### src/rtl/regfile_shift_capture.sv
// rtl/regfile_shift_capture.sv - serial-to-parallel receiver with double-buffered valid/ready word output
module regfile_shift_capture #(
    parameter int DATA_WIDTH = 192,
    parameter int CNT_WIDTH  = 8
) (
    input  logic                  clk,
    input  logic                  rst,
    input  logic                  en,
    input  logic                  shift_in,
    output logic [DATA_WIDTH-1:0] data_out,
    output logic                  data_valid,
    input  logic                  data_ready,
    output logic [CNT_WIDTH-1:0]  bit_cnt,
    output logic                  overrun,
    input  logic                  clr_overrun
);

    typedef enum logic {
        EMPTY = 1'b0,
        FULL  = 1'b1
    } buf_state_e;

    localparam logic [CNT_WIDTH-1:0] LAST_BIT = CNT_WIDTH'(DATA_WIDTH - 1);

    buf_state_e            state_q, state_d;
    logic [DATA_WIDTH-1:0] shift_q, shift_d;
    logic [DATA_WIDTH-1:0] out_q, out_d;
    logic [CNT_WIDTH-1:0]  cnt_q, cnt_d;
    logic                  ovr_q, ovr_d;
    logic [DATA_WIDTH-1:0] word;
    logic                  wc;

    always_ff @(posedge clk) begin
        if (rst) begin
            state_q <= EMPTY;
            shift_q <= '0;
            out_q   <= '0;
            cnt_q   <= '0;
            ovr_q   <= 1'b0;
        end else begin
            state_q <= state_d;
            shift_q <= shift_d;
            out_q   <= out_d;
            cnt_q   <= cnt_d;
            ovr_q   <= ovr_d;
        end
    end

    always_comb begin
        shift_d = shift_q;
        cnt_d   = cnt_q;
        wc      = 1'b0;
        word    = {shift_q[DATA_WIDTH-2:0], shift_in};
        if (en) begin
            shift_d = word;
            if (cnt_q == LAST_BIT) begin
                wc    = 1'b1;
                cnt_d = '0;
            end else begin
                cnt_d = cnt_q + 1'b1;
            end
        end
    end

    // A drop sets overrun after the clear is applied, so a same-cycle set wins.
    always_comb begin
        state_d = state_q;
        out_d   = out_q;
        ovr_d   = ovr_q;
        if (clr_overrun) begin
            ovr_d = 1'b0;
        end
        case (state_q)
            EMPTY: begin
                if (wc) begin
                    out_d   = word;
                    state_d = FULL;
                end
            end
            FULL: begin
                if (wc) begin
                    if (data_ready) begin
                        out_d = word;
                    end else begin
                        ovr_d = 1'b1;
                    end
                end else if (data_ready) begin
                    state_d = EMPTY;
                end
            end
            default: state_d = EMPTY;
        endcase
    end

    assign data_out   = out_q;
    assign data_valid = (state_q == FULL);
    assign bit_cnt    = cnt_q;
    assign overrun    = ovr_q;

endmodule

### config.mk
export PLATFORM = asap7
export DESIGN_NAME = regfile_shift_capture
export DESIGN_NICKNAME = d
export VERILOG_FILES = /design/src/rtl/regfile_shift_capture.sv
export SDC_FILE = /design/constraint.sdc
export NUM_CORES = 1
export LEC_CHECK = 0
export BUFFER_PORTS_ARGS = -buffer_cell BUFx3_ASAP7_75t_R
export CORE_MARGIN = 1
export CORE_UTILIZATION = 45
export CORNER = WC
export CTS_BUF_LIST = BUFx4_ASAP7_75t_R BUFx8_ASAP7_75t_R
export DETAILED_ROUTE_END_ITERATION = 10
export MAX_ROUTING_LAYER = M5
export PLACE_DENSITY = 0.68
export SLEW_MARGIN = 20
export SYNTH_ARGS = -nofsm -noshare
export SYNTH_HDL_FRONTEND = slang
export SYNTH_SLANG_ARGS = --single-unit
### constraint.sdc
# times in ps, capacitances in fF
create_clock -name clk -period 357 [get_ports clk]
set_input_delay 53.55 -clock clk [delete_from_list [all_inputs] [get_ports clk]]
set_output_delay 53.55 -clock clk [all_outputs]
set_load 1 [all_outputs]
==> results of run 1 <==
==> kinds of logic (layout without fill, tap and decap cells) <==
group,Yosys count,after routing
buf+inv,665,701
compound gates,393,393
xor+xnor,3,3
simple gates,400,400
flops,393,393
==> worst max-delay path, stage by stage, from the launching register on <==
cell and delay [ps]:
DFFHQNx1 91, INVx3 19, AND5x2 77, BUFx12f 40, BUFx6f 42, AND4x1 52, AOI211x1 21
==> flip-flops by register name, indices dropped and copies added, names as in the netlist <==
signal and cells:
data_out 192, shift_q 191, bit_cnt 8, data_valid 1, overrun 1
==> where the power goes <==
group | total [W] | leakage (nW) | internal (W) | switching, W
Combinational | 0.000122 | 2640 | 0.0000561 | 0.0000633
Clock | 0.000817 | 212 | 0.000471 | 0.000346
Sequential | 0.00109 | 1040 | 0.00106 | 0.0000275
==> per-layer routing <==
layer,part of all wire (%),vias up
M4,7.4,163
M2,45,8331
M5,2.9,0
M3,45,748
M6,0,0
M7,0,-
M1,-,6122
==> final cells by class <==
type	count	area (sq um)	share of cell area (%)
flip-flops and latches	393	115	41.7
well taps	174	5.07	1.85
clock inverters	5	0.321	0.117
repair buffers	324	34.2	12.4
clock buffers	70	11.2	4.08
inverters	302	13.5	4.90
multi-input cells	796	96.1	34.9
==> worst max path at each step <==
stage / cells past startpoint / slack [ps] / startpoint / endpoint
final: 6 / -14 / bit_cnt[2]$_SDFFE_PP0P_ / data_out[11]$_SDFFE_PP0P_
after global routing: 6 / -21 / bit_cnt[2]$_SDFFE_PP0P_ / data_out[129]$_SDFFE_PP0P_
after CTS: 6 / -8 / bit_cnt[2]$_SDFFE_PP0P_ / data_out[153]$_SDFFE_PP0P_
after detailed placement: 6 / -21 / bit_cnt[3]$_SDFFE_PP0P_ / data_out[60]$_SDFFE_PP0P_
after global placement: 6 / -17 / bit_cnt[3]$_SDFFE_PP0P_ / data_out[60]$_SDFFE_PP0P_
after floorplan: 7 / -4 / bit_cnt[3]$_SDFFE_PP0P_ / data_out[11]$_SDFFE_PP0P_
==> cell usage after synthesis <==
cell / instances
OR2x2: 1
AND3x1: 2
AND4x1: 194
NOR2x2: 1
AOI211x1: 193
NOR2x1: 2
NAND3x2: 1
AO33x2: 1
DFFHQNx1: 393
AOI21x1: 2
OR3x1: 1
AO21x1: 1
BUFx6f: 2
INVx1: 297
OA21x2: 4
NAND2x1: 191
AND3x4: 1
INVx3: 2
XNOR2x2: 3
INVx2: 3
OA211x2: 191
AND2x2: 3
BUFx3: 3
BUFx12f: 20
OAI21x1: 1
BUFx2: 338
OR5x1: 1
AND5x2: 1
OR4x1: 1
==> cell usage in the layout, fill, tap and decap left out, types with 3 or more instances in the layout <==
cell type  netlist  layout
DFFHQNx1       393     393
INVx1          297     292
BUFx3            3     224
AND4x1         194     194
AOI211x1       193     193
NAND2x1        191     191
OA211x2        191     191
BUFx8            0      57
BUFx6f           2      40
BUFx2          338      31
BUFx12f         20      19
BUFx4            0      14
INVx2            3       8
INVx3            2       4
OA21x2           4       4
BUFx4f           0       4
INVx4            0       3
XNOR2x2          3       3
AND2x2           3       3
BUFx10           0       3
==> repair_timing <==
| action | 4_1_cts | 5_1_grt |
|---|---|---|
| setup buffers | 9 | 1 |
| pin swaps | 1 | 2 |
| gates resized for setup | 38 | 18 |
| endpoints found under the setup margin | 197 | 203 |
| endpoints found under the hold margin | 13 | 1 |
| hold buffers | 5 | 1 |
| gates cloned | 1 | 0 |
==> stage by stage <==
stage	hold WS, ps	setup TNS (ps)	instance area [sq um]	setup WS, ps	cells
2_1_floorplan	82.8	-494	255	-3.70	1854
3_3_place_gp	85.7	-1418	259	-16.7	1972
3_5_place_dp	85.2	-1922	259	-20.9	1972
4_1_cts	1.48	-439	274	-7.51	2062
5_1_grt	13.0	-2657	275	-20.8	2064
6_report	22.1	-504	275	-13.9	2064
==> results.md, run 1 <==
* Post-synth top area cell: DFFHQNx1
* Drt drc at 0
* Initial Utilization at ~46%
* IO Pins at around 210
* Layout cell share with drive strength beyond 1 at roughly a third
* Leakage power total at slightly below 4000 nW
* Final hold vios at 0
* Run status: finished with violations
* CP Class: register to register
* Distinct cell type count after synthesis at 29
* Final clock skew at between 8 and 9 ps
* Largest family of logic cells by synthesized area: compound AO/OA/AOI/OAI gates
* CTS HTree Levels at 2
* Die X at roughly 26 microns
* Hpwl dp at about 3100 microns
* Reg2reg setup slack at -14 ps
* Area Overhead vs Synth at 8.09%
* Max cap viols at 0
* Post-route minimum period at roughly 370 ps
* Clock slew at reported path FFs at between 20 and 25 ps
* Seq/Total Area, Yosys at a little under half
* Clock latency on the worst-skew pair at 125 ps
* Diodes inserted at 0
* GR Layer Usage M3 at roughly 15%
* Post-synthesis adder-cell area fraction at 0%
* Worst r2r dst: data_out[11]$_SDFFE_PP0P_
* Cell area power density at ~7400 mW/mm^2
* Placer Congestion at about 0.59
* All-layer global routing usage at about 11%
* Pin count of the biggest net entering global routing at 54
* Clock Path Buffers at 3
* Final WS setup at -13.9 ps
* WL/cell at 2.28 microns
* Register-to-Register Path Depth at 6
* VDD IR-drop max at about 2.1 mV
* Global-route wire length before repair at approximately 7400 microns
* Final Cycle Share at 104%
* F_max at 2.70 GHz
* M4 Usage GRT at 2.11%
* Critical path required time at roughly 470 ps
* M2 WL at roughly 2100 microns
* Die area at approximately 660 sq um
* Critical path peak fanout at 13
* Yosys reg bits at ~390
* Post-synthesis compound-gate area fraction at between 20% and 30%
* Final core occ at about half
* Worst Min Path Start: clr_overrun
* Simple-gate share of the synthesized area at between 10% and 20%
* Vias/cell at between 7 and 8
* Vias in the first global route at 14484
* Critical path data arrival time at 479 ps
* Initial DRC count at ~360
* Yosys Warn Count at 1
* Tightest Pin Transition at approximately 180 ps
* Total core area at around 560 sq um
* CTS root buf: BUFx8
* CTS tree: built
* Hold crit path type: primary input to register
* Crit start category: register
* Syn avg cell area at about 0.14 sq um
* XOR/XNOR share of the synthesized area at less than 1%
* Inserted Clock Buffers at 48
* Crit end category: register
* Critical R2R Launch: bit_cnt[2]$_SDFFE_PP0P_
* Power, Total at approximately 0.002 W
* DR WL M3 at roughly 2100 microns
* PortBufs at slightly above 200
* Final Setup Violations at roughly 140
* Top cells by area, synth: DFFHQNx1, AOI211x1, BUFx2
* Drt total wl at roughly 4700 microns
* Post-Syn Area at between 200 and 300 sq um
* Hold EP: overrun$_SDFF_PP0_
* Cells after Synth at 1854
* RSZ-0062 raised after global routing: yes
* GR peak layer: M2
* Synth Net Count at around 1900
* FP Rows at 87
* WL M4 at between 300 and 400 microns
* Congestion Overflow GR at 0
* Synth top area share at about 45%
* Slew Viols, Final at 0
* Antenna Nets Post-Route at 0
* Failing checks: negative setup slack
* CTS Sinks at 393
* Nets@finish at 1871
* Die H at 25.8 microns
* DR vias at between 15000 and 20000
* Slew headroom at around 44%
* M2 Track Usage GR at between 20% and 30%
* Filler Cell Count at between 2000 and 3000
* Hold Path Depth at 5
* DRT Pass-1 Iters at 4
Note: power is estimated with default switching activity, not from simulation.
==> inputs of run 2 (changes only) <==
--- a/config.mk
+++ b/config.mk
@@ -5,6 +5,7 @@
 export SDC_FILE = /design/constraint.sdc
 export NUM_CORES = 1
 export LEC_CHECK = 0
+export ABC_AREA = 1
 export BUFFER_PORTS_ARGS = -buffer_cell BUFx3_ASAP7_75t_R
 export CORE_MARGIN = 1
 export CORE_UTILIZATION = 45
@@ -12,7 +13,7 @@
 export CTS_BUF_LIST = BUFx4_ASAP7_75t_R BUFx8_ASAP7_75t_R
 export DETAILED_ROUTE_END_ITERATION = 10
 export MAX_ROUTING_LAYER = M5
-export PLACE_DENSITY = 0.68
+export PLACE_DENSITY = 0.65
 export SLEW_MARGIN = 20
 export SYNTH_ARGS = -nofsm -noshare
 export SYNTH_HDL_FRONTEND = slang
==> constraint.sdc (replaced) <==
# times in ps, capacitances in fF
create_clock -name clk -period 350 [get_ports clk]
set_input_delay 52.5 -clock clk [delete_from_list [all_inputs] [get_ports clk]]
set_output_delay 52.5 -clock clk [all_outputs]
set_load 1 [all_outputs]
==> results.md, run 2 <==
* CP cell instances: NOR2x2, NAND3x2, NOR2x2, NAND2x2, BUFx12f, BUFx6f, NOR2x1, NOR2x2
* Register-to-Register Path Depth at 8
* CP Class: register to register
* Distinct cell type count after synthesis at 22
* Drt drc at 0
* Die area at 670 sq um
* Max reg flops at 192
* PortBufs at a little over 200
* Most Frequent Cell on Critical Path: NOR2x2
* Top routing layer in use: M5
* Filler Cell Count at 2858
* XOR/XNOR share of the synthesized area at 0%
* Top_reg_cell synth: DFFHQNx1
* Number of buffer and inverter stages on the critical path at 2
* Total core area at about 570 sq um
* Max cap viols at 0
* Failing checks: negative setup slack
* Hold Path Depth at 4
* Nets@finish at around 2200
* Crit start category: register
* Delay-heaviest family, CP: simple AND/OR/NAND/NOR gates
* Clock Path Buffers at 3
* Dpl cell area at ~280 sq um
* Placer Congestion at 0.592
* VDD IR-drop max at ~2.8 mV
* Post-synth top area cell: DFFHQNx1
* CTS tree: built
* Crit-path max cell delay at just over 90 ps
* Post-synthesis compound-gate area fraction at about a quarter
* Final Non-Filler Cells at around 2400
* Most common cell after layout, fill and taps aside: DFFHQNx1
* DRT Pass-1 Iters at 5
* RSZ-0062 raised after global routing: yes
* Run status: finished with violations
* Vias in the first global route at about 15000
* CTS HTree Levels at 2
* CTS root buf: BUFx8
* Yosys reg bits at between 300 and 400
* FP Rows at 88
* IO Pins at between 200 and 250
* Most frequent cells in the layout: DFFHQNx1, INVx1, OA21x2
* Leakage power total at 4810 nW
* Pin count of the biggest net entering global routing at 50
* Post-route minimum period at approximately 380 ps
* Yosys Warn Count at 1
* Post-synthesis adder-cell area fraction at 0%
* Final Setup Violations at 194
* Async SR Flop Fraction at 0%
* Tightest Pin Transition at 134 ps
* CP max-delay cell: DFFHQNx1
* # placed instances at 2286
* Simple-gate share of the synthesized area at a little under a fifth
* Global-route wire length before repair at between 7000 and 8000 microns
* Clock latency on the worst-skew pair at around 120 ps
* Inserted Clock Buffers at 48
* Area Overhead vs Synth at 16.2%
* All-layer global routing usage at 10.6%
* Power, Total at between 0.002 and 0.0025 W
* Largest family of logic cells by synthesized area: compound AO/OA/AOI/OAI gates
* Cells after Synth at between 1500 and 2000
* Synth top area share at between 40% and 50%
* Commonest cells post-synth: INVx1, DFFHQNx1, OA21x2, NOR2x1
* Diodes inserted at 0
* Critical path peak fanout at 9
* Final clock skew at ~7.8 ps
* Final WS setup at -26.2 ps
* Final Cell Area at just under 300 sq um
* Layout cell share with drive strength beyond 1 at a little under half
* Worst r2r dst: data_out[156]$_SDFFE_PP0P_
* Initial DRC count at 372
* Cell area power density at between 7000 and 8000 mW/mm^2
* Slew Viols, Final at 0
* Vias/cell at roughly 6.4
* Final Cycle Share at 107%
* Clock slew at reported path FFs at 21 ps
* Critical path data arrival time at between 400 and 500 ps
* Congestion Overflow GR at 0
* Syn avg cell area at approximately 0.13 sq um
* Setup TNS at -3592 ps
* Top cells by area, synth: DFFHQNx1, OA21x2, NOR2x2
* WL/cell at approximately 1.9 microns
* CTS Sinks at ~400
* DR vias at roughly 15000
* Die H at approximately 26 microns
* M2 WL at between 1500 and 2000 microns
* Worst Min Path Start: rst
* Slew headroom at between 50% and 60%
* Most frequent cell after synthesis: INVx1
* Critical R2R Launch: bit_cnt[4]$_SDFFE_PP0P_
* Hold crit path type: primary input to register
* Seq/Total Area, Yosys at 44.7%
* Hold EP: bit_cnt[5]$_SDFFE_PP0P_
* Critical path required time at roughly 450 ps
* Post-Syn Area at about 260 sq um
* DR WL M3 at ~2100 microns
* Crit end category: register
* Synth Net Count at between 1500 and 2000
* Hpwl dp at 3170 microns
* Drt total wl at 4480 microns
* Initial Utilization at between 40 and 50%
* Die X at 25.9 microns
* Reg2reg setup slack at -26 ps
* Final hold vios at 0
* WL M4 at ~330 microns
* Antenna Nets Post-Route at 0
* F_max at around 2.7 GHz
-- run 2: changes by cell type after synthesis, moves of 8 or more --
cell | previous run | this run
BUFx4f | 0 | 8
BUFx3 | 3 | 14
AOI211x1 | 193 | 1
NAND2x1 | 191 | 8
BUFx2 | 338 | 86
OA21x2 | 4 | 384
AND4x1 | 194 | 0
NOR2x1 | 2 | 202
NOR2x2 | 1 | 193
OAI21x1 | 1 | 193
OA211x2 | 191 | 1
INVx1 | 297 | 399
-- run 2: power breakdown --
group          switching, W  internal, W
logic             0.0000929    0.0000791
clock network      0.000356     0.000502
registers        0.00000840      0.00108
-- run 2: metal layers --
layer | vias to the layer above | global-route usage (%)
M7 | - | -
M6 | 0 | -
M5 | 0 | 1.93
M4 | 167 | 2.78
M3 | 527 | 15.4
M2 | 8291 | 19.8
M1 | 6374 | -
-- run 2: worst min-delay path, delay by kind of cell --
family	cells	cell delay, ps
buf+inv	3	81
compound gates	1	18
-- run 2: final cells by class --
cell class	count	area, sq um	share of cell area, %
clock buffers	75	11.8	3.96
clock inverters	3	0.204	0.0684
inverters	400	17.7	5.94
multi-input cells	997	113	37.8
flip-flops and latches	393	115	38.4
well taps	176	5.13	1.72
repair buffers	344	35.9	12.0
-- run 2: logic make-up (layout without fill, tap and decap cells) --
group / after synthesis / after routing
AOI/OAI and AO/OA: 583 / 583
buffers and inverters: 529 / 822
DFF: 393 / 393
and+or+nand+nor: 414 / 414
-- run 2: metrics by stage --
step / hold slack, ps / util [%] / setup WS, ps
after floorplan: 43.8 / - / -24.1
after global placement: 94.1 / 49.4 / -33.6
after detailed placement: 95.3 / 49.4 / -35.4
after CTS: 7.36 / 52.3 / -28.1
after global routing: 9.37 / 52.7 / -40.3
final: 10.9 / 52.7 / -26.2
-- run 2: worst max-delay path by stage --
stage / slack [ps] / start / depth (start not counted) / end
2_1_floorplan: -24 / bit_cnt[5]$_SDFFE_PP0P_ / 8 / data_out[1]$_SDFFE_PP0P_
3_3_place_gp: -34 / bit_cnt[4]$_SDFFE_PP0P_ / 8 / data_out[117]$_SDFFE_PP0P_
3_5_place_dp: -35 / bit_cnt[4]$_SDFFE_PP0P_ / 8 / data_out[116]$_SDFFE_PP0P_
4_1_cts: -28 / bit_cnt[5]$_SDFFE_PP0P_ / 8 / data_out[85]$_SDFFE_PP0P_
5_1_grt: -40 / bit_cnt[4]$_SDFFE_PP0P_ / 8 / data_out[145]$_SDFFE_PP0P_
6_report: -26 / bit_cnt[4]$_SDFFE_PP0P_ / 8 / data_out[156]$_SDFFE_PP0P_
-- run 2: timing repair --
item                                    CTS  global route
gates resized for setup                  53            34
cloned                                    2             2
setup buffers                             8             7
endpoints found under the setup margin  200           206
pin swaps                                 4             9
hold buffers                              6             0
endpoints found under the hold margin     4             0
